===== src/rtl/uart_tx_flow.sv =====
`default_nettype none
// ============================================================================
// uart_tx_flow : UART transmitter with byte FIFO and CTS flow control
// Revision     : 1.0
// ============================================================================
module uart_tx_flow #(
    parameter int FIFO_DEPTH = 4,
    parameter int DIV_W      = 16
) (
    input  logic                          HCLK,
    input  logic                          HRESETn,
    input  logic                          ENABLE,
    input  logic [DIV_W-1:0]              DIV,
    input  logic                          PARITY_EN,
    input  logic                          PARITY_ODD,
    input  logic                          STOP2,
    input  logic [7:0]                    WDATA,
    input  logic                          WVALID,
    output logic                          WREADY,
    input  logic                          CTS,
    output logic                          TXD,
    output logic                          TXD_EN,
    output logic                          BUSY,
    output logic                          TX_DONE,
    output logic [$clog2(FIFO_DEPTH):0]   FIFO_COUNT
);
    localparam int AW = $clog2(FIFO_DEPTH);
    localparam int CW = AW + 1;

    typedef enum logic [2:0] {
        S_IDLE   = 3'd0,
        S_START  = 3'd1,
        S_DATA   = 3'd2,
        S_PARITY = 3'd3,
        S_STOP   = 3'd4
    } state_t;

    state_t           state, state_nxt;
    logic             cts_meta, cts_s;
    logic [7:0]       mem [FIFO_DEPTH];
    logic [AW-1:0]    wr_ptr, rd_ptr;
    logic [CW-1:0]    count;
    logic             push, pop;
    logic [7:0]       head;
    logic [DIV_W-1:0] div_l, baud, baud_nxt;
    logic [2:0]       bit_cnt, bit_nxt;
    logic             stop_cnt, stop_nxt;
    logic [7:0]       shift, shift_nxt;
    logic             par_en_l, par_bit, stop2_l;
    logic             txd_nxt, busy_nxt, done_nxt, bit_end;

    assign WREADY     = (count != CW'(FIFO_DEPTH));
    assign push       = WVALID && WREADY;
    assign head       = mem[rd_ptr];
    assign FIFO_COUNT = count;
    assign bit_end    = (baud == div_l);

    always_ff @(posedge HCLK or negedge HRESETn) begin
        if (!HRESETn) begin
            cts_meta <= 1'b0;
            cts_s    <= 1'b0;
        end else begin
            cts_meta <= CTS;
            cts_s    <= cts_meta;
        end
    end

    always_ff @(posedge HCLK) begin
        if (push) mem[wr_ptr] <= WDATA;
    end

    // WREADY is derived from the pre-edge count, so a pop never frees a slot
    // for a push on the same edge.
    always_ff @(posedge HCLK or negedge HRESETn) begin
        if (!HRESETn) begin
            wr_ptr <= '0;
            rd_ptr <= '0;
            count  <= '0;
        end else begin
            if (push) wr_ptr <= wr_ptr + AW'(1);
            if (pop)  rd_ptr <= rd_ptr + AW'(1);
            case ({push, pop})
                2'b10:   count <= count + CW'(1);
                2'b01:   count <= count - CW'(1);
                default: count <= count;
            endcase
        end
    end

    always_comb begin
        state_nxt = state;
        baud_nxt  = bit_end ? '0 : baud + DIV_W'(1);
        bit_nxt   = bit_cnt;
        stop_nxt  = stop_cnt;
        shift_nxt = shift;
        txd_nxt   = TXD;
        pop       = 1'b0;
        case (state)
            S_IDLE: begin
                baud_nxt = '0;
                txd_nxt  = 1'b1;
                if (ENABLE && cts_s && (count != '0)) begin
                    pop       = 1'b1;
                    state_nxt = S_START;
                    bit_nxt   = '0;
                    stop_nxt  = 1'b0;
                    shift_nxt = head;
                    txd_nxt   = 1'b0;
                end
            end
            S_START: begin
                if (bit_end) begin
                    state_nxt = S_DATA;
                    txd_nxt   = shift[0];
                end
            end
            S_DATA: begin
                if (bit_end) begin
                    if (bit_cnt == 3'd7) begin
                        state_nxt = par_en_l ? S_PARITY : S_STOP;
                        txd_nxt   = par_en_l ? par_bit : 1'b1;
                    end else begin
                        bit_nxt   = bit_cnt + 3'd1;
                        shift_nxt = {1'b0, shift[7:1]};
                        txd_nxt   = shift[1];
                    end
                end
            end
            S_PARITY: begin
                if (bit_end) begin
                    state_nxt = S_STOP;
                    txd_nxt   = 1'b1;
                end
            end
            S_STOP: begin
                if (bit_end) begin
                    if (stop_cnt == stop2_l) begin
                        state_nxt = S_IDLE;
                    end else begin
                        stop_nxt = 1'b1;
                    end
                end
            end
            default: begin
                state_nxt = S_IDLE;
                txd_nxt   = 1'b1;
            end
        endcase
        busy_nxt = (state_nxt != S_IDLE);
        // Registered TX_DONE: flag the cycle that will be the final stop cycle.
        done_nxt = (state_nxt == S_STOP) && (baud_nxt == div_l) && (stop_nxt == stop2_l);
    end

    always_ff @(posedge HCLK or negedge HRESETn) begin
        if (!HRESETn) begin
            state    <= S_IDLE;
            baud     <= '0;
            bit_cnt  <= '0;
            stop_cnt <= 1'b0;
            shift    <= '0;
            div_l    <= '0;
            par_en_l <= 1'b0;
            par_bit  <= 1'b0;
            stop2_l  <= 1'b0;
            TXD      <= 1'b1;
            TXD_EN   <= 1'b0;
            BUSY     <= 1'b0;
            TX_DONE  <= 1'b0;
        end else begin
            state    <= state_nxt;
            baud     <= baud_nxt;
            bit_cnt  <= bit_nxt;
            stop_cnt <= stop_nxt;
            shift    <= shift_nxt;
            TXD      <= txd_nxt;
            TXD_EN   <= busy_nxt;
            BUSY     <= busy_nxt;
            TX_DONE  <= done_nxt;
            if (pop) begin
                div_l    <= DIV;
                par_en_l <= PARITY_EN;
                par_bit  <= (^head) ^ PARITY_ODD;
                stop2_l  <= STOP2;
            end
        end
    end
endmodule
`default_nettype wire

===== config.mk =====
export PLATFORM = asap7
export DESIGN_NAME = uart_tx_flow
export DESIGN_NICKNAME = d
export VERILOG_FILES = /design/src/rtl/uart_tx_flow.sv
export SDC_FILE = /design/constraint.sdc
export NUM_CORES = 1
export LEC_CHECK = 0
export BUFFER_PORTS_ARGS = -buffer_cell BUFx2_ASAP7_75t_R
export CAP_MARGIN = 5
export CORE_UTILIZATION = 55
export CORNER = WC
export DETAILED_ROUTE_END_ITERATION = 6
export GPL_TIMING_DRIVEN = 0
export PLACE_DENSITY = 0.78
export SLEW_MARGIN = 20
export SYNTH_ARGS = -nofsm -noshare
export SYNTH_HDL_FRONTEND = slang
export SYNTH_SLANG_ARGS = --single-unit

===== constraint.sdc =====
# times in ps, capacitances in fF
create_clock -name HCLK -period 589 [get_ports HCLK]
set_input_delay 117.8 -clock HCLK [delete_from_list [all_inputs] [get_ports HCLK]]
set_output_delay 117.8 -clock HCLK [all_outputs]
set_load 5 [all_outputs]

==> results.md, run 1 <==
- Worst-Skew Late Latency: between 90 and 100 ps
- Top delay family on crit path: simple AND/OR/NAND/NOR gates
- CTS tree: built
- Worst setup margin: -48.7 ps
- Pwr per Cell Area: 5710 mW/mm2
- Max Slew Vio Count: 0
- Max Freq: 1570 MHz
- GP Congestion: between 0.5 and 0.6
- Violated checks: setup timing
- Xor/xnor cell area share of the yosys netlist: 0.108
- Largest family of logic cells by synthesized area: simple AND/OR/NAND/NOR gates
- Final-report setup violation count: 12
- Fin Hold WS: 14.0 ps
- Synth area leader: DFFASRHQNx1
- Total iterations of the first detailed-routing run: 4
- Largest net degree at the start of global routing: 28
- Setup crit start kind: register
- Nets: a little over 700
- Syn. warnings: 1
- Initial Utilization: 0.558
- Critical path's slowest cell: DFFASRHQNx1
- CTS Buf Count: 9
- Max_cap viols: 0
- Compound-Gate Fraction of Synth Area: 0.179
- Io pins: 40
- Total GRT Usage: 0.0915
- Vias in the first global route: 4,890
- Syn Inst Count: between 500 and 600
- Post-synthesis adder-cell area fraction: 0
- Async SR Flop Fraction: 0.660
- Worst slew margin: 0.669
- Number of I/O port buffers: 39
- Residual DRC: 0
- Drt first-iter violations: around 110
- Leakage: 997 nW
- Cell Chain, Critical Path: XOR2x2, OR4x1, OR5x1, OA211x2, XOR2x2, AND5x2, AND5x1, AND5x2
- Hpwl dp: around 990 um
- Seq. cell area: 32.8 um2
- Syn_area_per_cell: around 0.14 um2
- Area of the multi-input gates: 38.4 um2
- Layout cell share with drive strength beyond 1: 0.374
- Area Growth Syn to Fin: 18.9%
- Register area share after synthesis: 0.434
- Placeable Area: ~140 um2
- Status: complete, but fails checks
- Hold-fix buffers, CTS: 0
- Final WL: 1380 um
- Top FF cell, synth: DFFASRHQNx1
- First-pass GRT wire length: about 2300 um
- Setup slack, reg-to-reg: -49 ps
- Critical Path Sink Type: register
- Clock Tree Buf Depth: 2
- Clock skew: between 7 and 8 ps
- Post-route core utilization: 0.664
- Worst VDD drop: 2470 uV
- Avg WL per Cell: ~1.8 um
- Final hold violation count: 0
- Slew @ Worst Pin: ~110 ps
- CTS H-tree lvls: 3
- Min cycle time layout: ~640 ps
- Simple-gate share of the synthesized area: 0.215
- Placed Area: between 80 and 90 um2
- Register clock-pin slew on the reported worst setup and hold paths: about 45 ps
- Die width: about 14 um
- CP required: between 600 and 700 ps
- Final worst path period share: 1.08
- Die area: about 190 um2
- Antenna Cells: 0
- Design Area, Final: between 80 and 90 um2
- Top cell type's share of synthesized area: 0.311
- Overflow after GRT: 0
- CP bufs+invs: 0
- CP max FO: 6
- Worst EP arrival: around 700 ps
- RSZ-0062 raised after global routing: yes
- Number of fill cells: slightly above 700
- CTS root buf: BUFx4
- Num Clock Sinks: 94
- Synth unique cells: 36
- Vias per std cell: roughly 6.6
- Netlist area before placement: 75.6 um2
- Tot Pwr: 513 uW
- Vias: approximately 5,000
- Synth Register Bits: 94
- HP Class: in -> reg
- Synth area leaders: DFFASRHQNx1, DFFHQNx1, AO21x1
- Post-route ant nets: 0
- Setup CP Type: reg -> reg
- CP max stage delay: roughly 120 ps
- Row count: 43
- Die Y: between 10 and 15 um
[metal layers]
metal | routed length, um | vias up | part of all wire | GRT usage
M3 | 727 | 244 | 0.53 | 0.194
M6 | 0 | 0 | 0 | 0
M7 | 0 | - | 0 | 0
M2 | 506 | 2782 | 0.37 | 0.197
M4 | 109 | 36 | 0.079 | 0.0252
M1 | - | 1986 | - | -
M5 | 35 | 3 | 0.025 | 0.0293
[Yosys cell counts (13+ instances only)]
library cell,n
AND2x2,26
AND3x1,13
AO21x1,76
BUFx2,28
DFFASRHQNx1,62
DFFHQNx1,32
INVx1,40
NAND2x1,30
NOR2x1,58
OA211x2,16
OA21x2,17
OR3x1,19
XNOR2x2,22
XOR2x2,28
[flip-flops by register name, summed over array words and instances (netlist names)]
name and flops:
div_l 16, cts_meta 1, par_en_l 1, rd_ptr 2, par_bit 1, BUSY 1
TX_DONE 1, stop_cnt 1, mem 32, bit_cnt 3, wr_ptr 2, TXD 1
baud 16, cts_s 1, shift 8, stop2_l 1, state 3, FIFO_COUNT 3
[final cells by class]
cell class / count / area share
tie cells: 62 / 0.0302
inverters: 40 / 0.0195
repair buffers: 81 / 0.0797
flip-flops and latches: 94 / 0.365
clock inverters: 4 / 0.00438
clock buffers: 12 / 0.0208
plain buffers: 27 / 0.0248
well taps: 86 / 0.0279
multi-input cells: 361 / 0.427
[cell families after synthesis]
family | after synthesis
other cells | 1
flops | 94
simple gates | 177
buf+inv | 75
xor+xnor | 51
compound gates | 133
[through the flow]
stage / TNS, ps / std cells / setup slack [ps]
2_1_floorplan: -56.2 / 592 / -56.2
3_3_place_gp: -138 / 717 / -88.3
3_5_place_dp: -135 / 719 / -86.5
4_1_cts: -465 / 748 / -59.3
5_1_grt: -342 / 767 / -55.8
6_report: -268 / 767 / -48.7
[worst paths after layout]
check | from | cells past startpoint | endpoint
hold / removal | CTS | 1 | cts_meta
setup reg to reg | baud[1] | 8 | TX_DONE
hold reg to reg | cts_meta | 1 | cts_s
max in group asynchronous | HRESETn | 2 | TXD
setup / recovery | baud[1] | 8 | TX_DONE
min in group asynchronous | HRESETn | 1 | baud[8]
[what timing repair did]
action,CTS,global route
resized for setup,14,6
pin swaps,14,17
setup buffers,19,21
endpoints found under the hold margin,0,0
setup endpoints to repair,3,13
[power by group]
part	internal (mW)	switching, mW
clock network	0.0529	0.0529
registers	0.187	0.0297
logic	0.112	0.0779
[cells in the final DEF (no fill, tap or decap), types with 3 or more instances in the layout]
cell,count
XNOR2x2,22
OR4x1,5
OR3x1,19
OR4x2,4
DFFHQNx1,32
OA211x2,16
AND4x1,3
INVx1,40
OA21x2,17
OAI21x1,8
AOI211x1,7
AND2x2,26
NAND2x1,27
OR2x2,9
XOR2x2,28
AND3x1,13
BUFx3,6
BUFx12f,4
TIEHIx1,62
NAND2x2,3
AO21x1,76
AO32x1,3
DFFASRHQNx1,62
AOI21x1,4
NOR2x1,58
BUFx2,92
BUFx4,10
BUFx6f,4
No activity file was read; power rests on OpenSTA's default activity.
==> run 2: changes to the inputs <==
--- a/config.mk
+++ b/config.mk
@@ -9,6 +9,7 @@
 export CAP_MARGIN = 5
 export CORE_UTILIZATION = 55
 export CORNER = WC
+export CTS_BUF_LIST = BUFx8_ASAP7_75t_R
 export DETAILED_ROUTE_END_ITERATION = 6
 export GPL_TIMING_DRIVEN = 0
 export PLACE_DENSITY = 0.78
==> constraint.sdc (replaced) <==
# times in ps, capacitances in fF
create_clock -name HCLK -period 589 [get_ports HCLK]
set_input_delay 29.45 -clock HCLK [delete_from_list [all_inputs] [get_ports HCLK]]
set_output_delay 29.45 -clock HCLK [all_outputs]
set_load 5 [all_outputs]
==> results.md, run 2 (synthesis results as in run 1) <==
- Nets: 733 (was 708)
- Non-Filler Instances: 792 (was 767)
- Row count: 43 (unchanged)
- Placed Area: 84.3 um2 (unchanged)
- First-pass GRT wire length: 2290 um (was 2260 um)
- Setup CP Type: reg -> reg (unchanged)
- Avg WL per Cell: 1.75 um (was 1.80 um)
- Biggest register: mem (unchanged)
- Worst slew margin: 0.657 (was 0.669)
- Residual DRC: 0 (unchanged)
- HP Class: in -> async (was in -> reg)
- Pwr per Cell Area: 5570 mW/mm2 (was 5710 mW/mm2)
- Largest net degree at the start of global routing: 28 (unchanged)
- GR Util M3: 0.198 (was 0.194)
- Die width: 13.7 um (unchanged)
- GRT busiest layer: M2 (unchanged)
- Max FFs per register: 32 (unchanged)
- Worst-Skew Late Latency: 79 ps (was 99 ps)
- Layout cell share with drive strength beyond 1: 0.394 (was 0.374)
- Sw Ratio: 0.318 (was 0.313)
- Sw power: 162 uW (was 161 uW)
- Total GRT Usage: 0.0923 (was 0.0915)
- Number of I/O port buffers: 39 (unchanged)
- Total iterations of the first detailed-routing run: 4 (unchanged)
- Max_cap viols: 0 (unchanged)
- M2 Use GR: 0.199 (was 0.197)
- Slew @ Worst Pin: 110 ps (was 106 ps)
- Vias per std cell: 6.47 (was 6.59)
- GP Congestion: 0.524 (unchanged)
- Final-report setup violation count: 10 (was 12)
- Clock skew: 4.91 ps (was 7.97 ps)
- Design Area, Final: 91.4 um2 (was 89.9 um2)
- Biggest regs: mem: 32 flops, baud: 16 flops, div_l: 16 flops (unchanged)
- Final worst path period share: 1.07 (was 1.08)
- Register clock-pin slew on the reported worst setup and hold paths: 28 ps (was 45 ps)
- Min cycle time layout: 633 ps (was 638 ps)
- Worst EP arrival: 687 ps (was 716 ps)
- CTS Buf Count: 9 (unchanged)
- Die area: 188 um2 (unchanged)
- Worst VDD drop: 2400 uV (was 2470 uV)
- Initial Utilization: 0.558 (unchanged)
- Internal power: 347 uW (was 352 uW)
- Final WL: 1390 um (was 1380 um)
- Post-route core utilization: 0.675 (was 0.664)
- Critical Path Sink Type: register (unchanged)
- Setup crit start kind: register (unchanged)
- Die Y: 13.7 um (unchanged)
- M4 usage: 0.0204 (was 0.0252)
- Drt first-iter violations: 82 (was 108)
- RSZ-0062 raised after global routing: yes (unchanged)
- CTS root buf: BUFx8 (was BUFx4)
- Max Slew Vio Count: 0 (unchanged)
- Placeable Area: 135 um2 (unchanged)
- Power share of the sequential group: 0.428 (was 0.422)
- Post-route ant nets: 0 (unchanged)
- Antenna Cells: 0 (unchanged)
- Placed cell count: 719 (unchanged)
- Hpwl dp: 993 um (unchanged)
- Clock Tree Buf Depth: 2 (unchanged)
- Vias: 5,127 (was 5,051)
- Most common cell after layout, fill and taps aside: BUFx2 (unchanged)
- Num Clock Sinks: 94 (unchanged)
- Status: complete, but fails checks (unchanged)
- Clock Power Share: 0.196 (was 0.206)
- Area Growth Syn to Fin: 21.0% (was 18.9%)
- Leakage: 1010 nW (was 997 nW)
- Violated checks: setup timing (unchanged)
- Leading cell types in the layout, fill and taps excluded: BUFx2, AO21x1, DFFASRHQNx1, TIEHIx1, NOR2x1 (unchanged)
- Max Freq: 1580 MHz (was 1570 MHz)
- CTS tree: built (unchanged)
- Final hold violation count: 0 (unchanged)
- Logic pwr share: 0.376 (was 0.371)
- Vias in the first global route: 4,984 (was 4,890)
- Io pins: 40 (unchanged)
- CP max FO: 6 (unchanged)
- Overflow after GRT: 0 (unchanged)
- CP required: 643 ps (was 667 ps)
- CTS H-tree lvls: 3 (unchanged)
- Worst setup margin: -43.8 ps (was -48.7 ps)
==> run 2: worst max-delay path, cell delays in order, from the launching register on <==
cell         delay (ps)
DFFASRHQNx1         115
XOR2x2               52
OR4x1                62
OR5x1                88
OA211x2              67
XOR2x2               54
AND5x2               60
AND5x1               60
AND5x2               49
==> run 2: layout make-up <==
cell class	instances	area [um2]
timing repair buffer	105	8.57
inverter	40	1.75
buffer	28	2.49
sequential	94	32.8
tap	86	2.51
fill	697	44.0
tie	62	2.71
clock inverter	7	0.612
clock buffer	9	1.57
multi-input combinational	361	38.4
==> run 2: worst paths after layout <==
| kind | start | to | slack [ps] | cells past startpoint |
|---|---|---|---|---|
| max in group asynchronous | HRESETn | par_en_l | 527 | 3 |
| worst min-delay path | HRESETn | div_l[10] | 3 | 3 |
| worst max-delay path | baud[1] | TX_DONE | -44 | 8 |
| worst max register to register | baud[1] | TX_DONE | -44 | 8 |
| min in group HCLK | DIV[6] | div_l[6] | 4 | 3 |
| worst min register to register | cts_meta | cts_s | 68 | 1 |
==> run 2: routing by layer <==
layer / wire [um] / vias up
M2: 506 / 2827
M3: 735 / 228
M7: 0 / -
M4: 106 / 36
M6: 0 / 0
M5: 40 / 0
M1: - / 2036
==> run 2: power by group through the flow <==
stage / sequential (mW) / combinational [mW] / clock [mW]
6_report: 0.218 / 0.192 / 0.0998
2_1_floorplan: 0.220 / 0.164 / 0
5_1_grt: 0.221 / 0.201 / 0.105
3_5_place_dp: 0.223 / 0.185 / 0
3_3_place_gp: 0.223 / 0.181 / 0
4_1_cts: 0.219 / 0.190 / 0.100
==> run 2: timing repair <==
action | CTS | global route
pin swaps | 18 | 13
gates resized for setup | 13 | 4
hold buffers | 26 | 0
endpoints found under the hold margin | 61 | 0
setup buffers | 18 | 20
setup endpoints to repair | 3 | 13
==> run 2: metrics by stage <==
step / total power [mW] / setup WS (ps) / setup TNS [ps] / hold slack [ps]
after floorplan: 0.384 / -56.2 / -56.2 / -13.4
after CTS: 0.509 / -57.5 / -375 / 1.63
after global routing: 0.527 / -51.9 / -237 / 0.324
after global placement: 0.404 / -88.3 / -138 / 36.3
after detailed placement: 0.409 / -86.5 / -135 / 36.4
final: 0.510 / -43.8 / -183 / 3.01
==> run 3: changes to the inputs <==
--- a/config.mk
+++ b/config.mk
@@ -5,14 +5,14 @@
 export SDC_FILE = /design/constraint.sdc
 export NUM_CORES = 1
 export LEC_CHECK = 0
-export BUFFER_PORTS_ARGS = -buffer_cell BUFx2_ASAP7_75t_R
 export CAP_MARGIN = 5
 export CORE_UTILIZATION = 55
 export CORNER = WC
 export CTS_BUF_LIST = BUFx8_ASAP7_75t_R
 export DETAILED_ROUTE_END_ITERATION = 6
+export DONT_BUFFER_PORTS = 1
 export GPL_TIMING_DRIVEN = 0
-export PLACE_DENSITY = 0.78
+export PLACE_DENSITY = 0.76
 export SLEW_MARGIN = 20
 export SYNTH_ARGS = -nofsm -noshare
 export SYNTH_HDL_FRONTEND = slang
==> results.md, run 3 (synthesis results as in run 1) <==
- GR Util M3: 0.196 (was 0.198)
- Tot Pwr: 517 uW (was 510 uW)
- Cell Chain, Critical Path: XOR2x2, OR4x1, OR5x1, OA211x2, XOR2x2, AND5x2, AND5x2, AND5x2 (was XOR2x2, OR4x1, OR5x1, OA211x2, XOR2x2, AND5x2, AND5x1, AND5x2)
- Worst-Skew Late Latency: 81 ps (was 79 ps)
- Final WL: 1390 um (about the same)
- CTS tree: built (unchanged)
- Hold Startpoint: DIV[11]
- Placeable Area: 135 um2 (unchanged)
- Hpwl dp: 955 um (was 993 um)
- CTS H-tree lvls: 3 (unchanged)
- Die width: 13.7 um (unchanged)
- Total GRT Usage: 0.0919 (was 0.0923)
- Largest net degree at the start of global routing: 62 (was 28)
- Number of I/O port buffers: 0 (was 39)
- Setup slack, reg-to-reg: -32 ps (was -44 ps)
- Drt first-iter violations: 105 (was 82)
- Clock skew: 5.22 ps (was 4.91 ps)
- HP Class: in -> reg (was in -> async)
- Num Clock Sinks: 94 (unchanged)
- Io pins: 40 (unchanged)
- Overflow after GRT: 0 (unchanged)
- Final hold violation count: 0 (unchanged)
- Vias per std cell: 6.53 (was 6.47)
- Worst VDD drop: 2390 uV (was 2400 uV)
- Worst hold stages: 3
- Leakage: 998 nW (was 1010 nW)
- Avg WL per Cell: 1.76 um (was 1.75 um)
- Biggest regs: mem: 32 flops, baud: 16 flops, div_l: 16 flops (unchanged)
- Hold path endpoint: div_l[11]
- Max Freq: 1610 MHz (was 1580 MHz)
- Nets: 726 (was 733)
- Die Y: 13.7 um (unchanged)
- Register clock-pin slew on the reported worst setup and hold paths: 29 ps (was 28 ps)
- Area Growth Syn to Fin: 20.7% (was 21.0%)
- Max_cap viols: 0 (unchanged)
- Final-report setup violation count: 11 (was 10)
- Leading cell types in the layout, fill and taps excluded: BUFx2, AO21x1, DFFASRHQNx1, TIEHIx1, NOR2x1 (unchanged)
- Max Slew Vio Count: 0 (unchanged)
- Reg-to-Reg Start: div_l[10] (was baud[1])
- CP max stage delay: 115 ps (about the same)
- CTS Buf Count: 9 (unchanged)
- CP max FO: 5 (was 6)
- Critical Path Sink Type: register (unchanged)
- Setup CP Type: reg -> reg (unchanged)
- Violated checks: setup timing (unchanged)
- Final worst path period share: 1.05 (was 1.07)
- Vias: 5,124 (was 5,127)
- Fin Hold WS: 2.78 ps (was 3.01 ps)
- Worst r2r path cells: 8 (unchanged)
- M4 usage: 0.0239 (was 0.0204)
- Layout cell share with drive strength beyond 1: 0.393 (was 0.394)
- Status: complete, but fails checks (unchanged)
- GP Congestion: 0.526 (was 0.524)
- Min cycle time layout: 621 ps (was 633 ps)
- Row count: 43 (unchanged)
- Total iterations of the first detailed-routing run: 4 (unchanged)
- First-pass GRT wire length: 2270 um (was 2290 um)
- Antenna Cells: 0 (unchanged)
- Most common cell after layout, fill and taps aside: BUFx2 (unchanged)
- CTS root buf: BUFx8 (unchanged)
- Die area: 188 um2 (unchanged)
- Post-route ant nets: 0 (unchanged)
- CP required: 640 ps (was 643 ps)
- Most frequent CP cell: AND5x2
- Vias in the first global route: 4,883 (was 4,984)
- Pwr per Cell Area: 5660 mW/mm2 (was 5570 mW/mm2)
- Clock Tree Buf Depth: 2 (unchanged)
- Critical path's slowest cell: DFFASRHQNx1 (unchanged)
- Setup crit start kind: register (unchanged)
- GRT busiest layer: M2 (unchanged)
- R2R Path End: TX_DONE (unchanged)
- Biggest register: mem (unchanged)
- Worst EP arrival: 672 ps (was 687 ps)
- Residual DRC: 0 (unchanged)
- Max FFs per register: 32 (unchanged)
- Initial Utilization: 0.558 (unchanged)
- Worst setup margin: -32.0 ps (was -43.8 ps)
- Slew @ Worst Pin: 129 ps (was 110 ps)
- Setup_tns: -133 ps (was -183 ps)
- M2 Use GR: 0.197 (was 0.199)
- RSZ-0062 raised after global routing: yes (unchanged)
- Worst slew margin: 0.597 (was 0.657)
## run 3: cell count changes in the layout (fill, tap and decap cells not counted), sizes merged
cell / delta
BUF: -7
CKINVDC: +1
INV: -1
## run 3: repair_timing
action / 4_1_cts / 5_1_grt
setup buffers: 25 / 9
hold endpoints to repair: 116 / 0
setup endpoints to repair: 3 / 15
pin swaps: 21 / 16
hold buffers: 66 / 0
## run 3: worst max-delay path, delay by kind of cell (launching register included)
family          cells  cell delay, ps
simple gates        5             305
flops               1             115
xor+xnor            2             106
compound gates      1              65
## run 3: worst max-delay path by stage
| stage | to | slack [ps] | start |
|---|---|---|---|
| 6_report | TX_DONE | -32 | div_l[10] |
| 5_1_grt | TX_DONE | -40 | baud[0] |
| 4_1_cts | TX_DONE | -41 | baud[1] |
| 3_5_place_dp | TX_DONE | -89 | div_l[1] |
| 3_3_place_gp | TX_DONE | -87 | div_l[1] |
| 2_1_floorplan | TX_DONE | -56 | baud[1] |
## run 3: routing by layer
| layer | routed length, um | vias to the layer above |
|---|---|---|
| M7 | 0 | - |
| M6 | 0 | 0 |
| M5 | 42 | 0 |
| M4 | 99 | 39 |
| M3 | 725 | 240 |
| M2 | 518 | 2823 |
| M1 | - | 2022 |
## run 3: where the power goes
| group | switching [mW] | internal, mW |
|---|---|---|
| logic | 0.0788 | 0.116 |
| registers | 0.0301 | 0.188 |
| clock network | 0.0565 | 0.0468 |
## run 3: stage by stage
stage / cells / cell area [um2] / util / worst slack (ps)
6_report: 785 / 91.2 / 0.674 / -32.0
5_1_grt: 785 / 91.2 / 0.674 / -40.0
4_1_cts: 777 / 90.5 / 0.668 / -40.8
3_5_place_dp: 678 / 80.9 / 0.597 / -88.7
3_3_place_gp: 678 / 80.9 / 0.597 / -86.7
2_1_floorplan: 592 / 78.4 / - / -56.2
## run 3: final cells by class
class,instances,area [um2]
repair buffers,100,7.93
flip-flops and latches,94,32.8
fillers,685,44.2
inverters,40,1.76
multi-input cells,361,38.6
tie cells,62,2.71
plain buffers,26,2.41
clock buffers,9,1.57
clock inverters,7,0.919
well taps,86,2.51
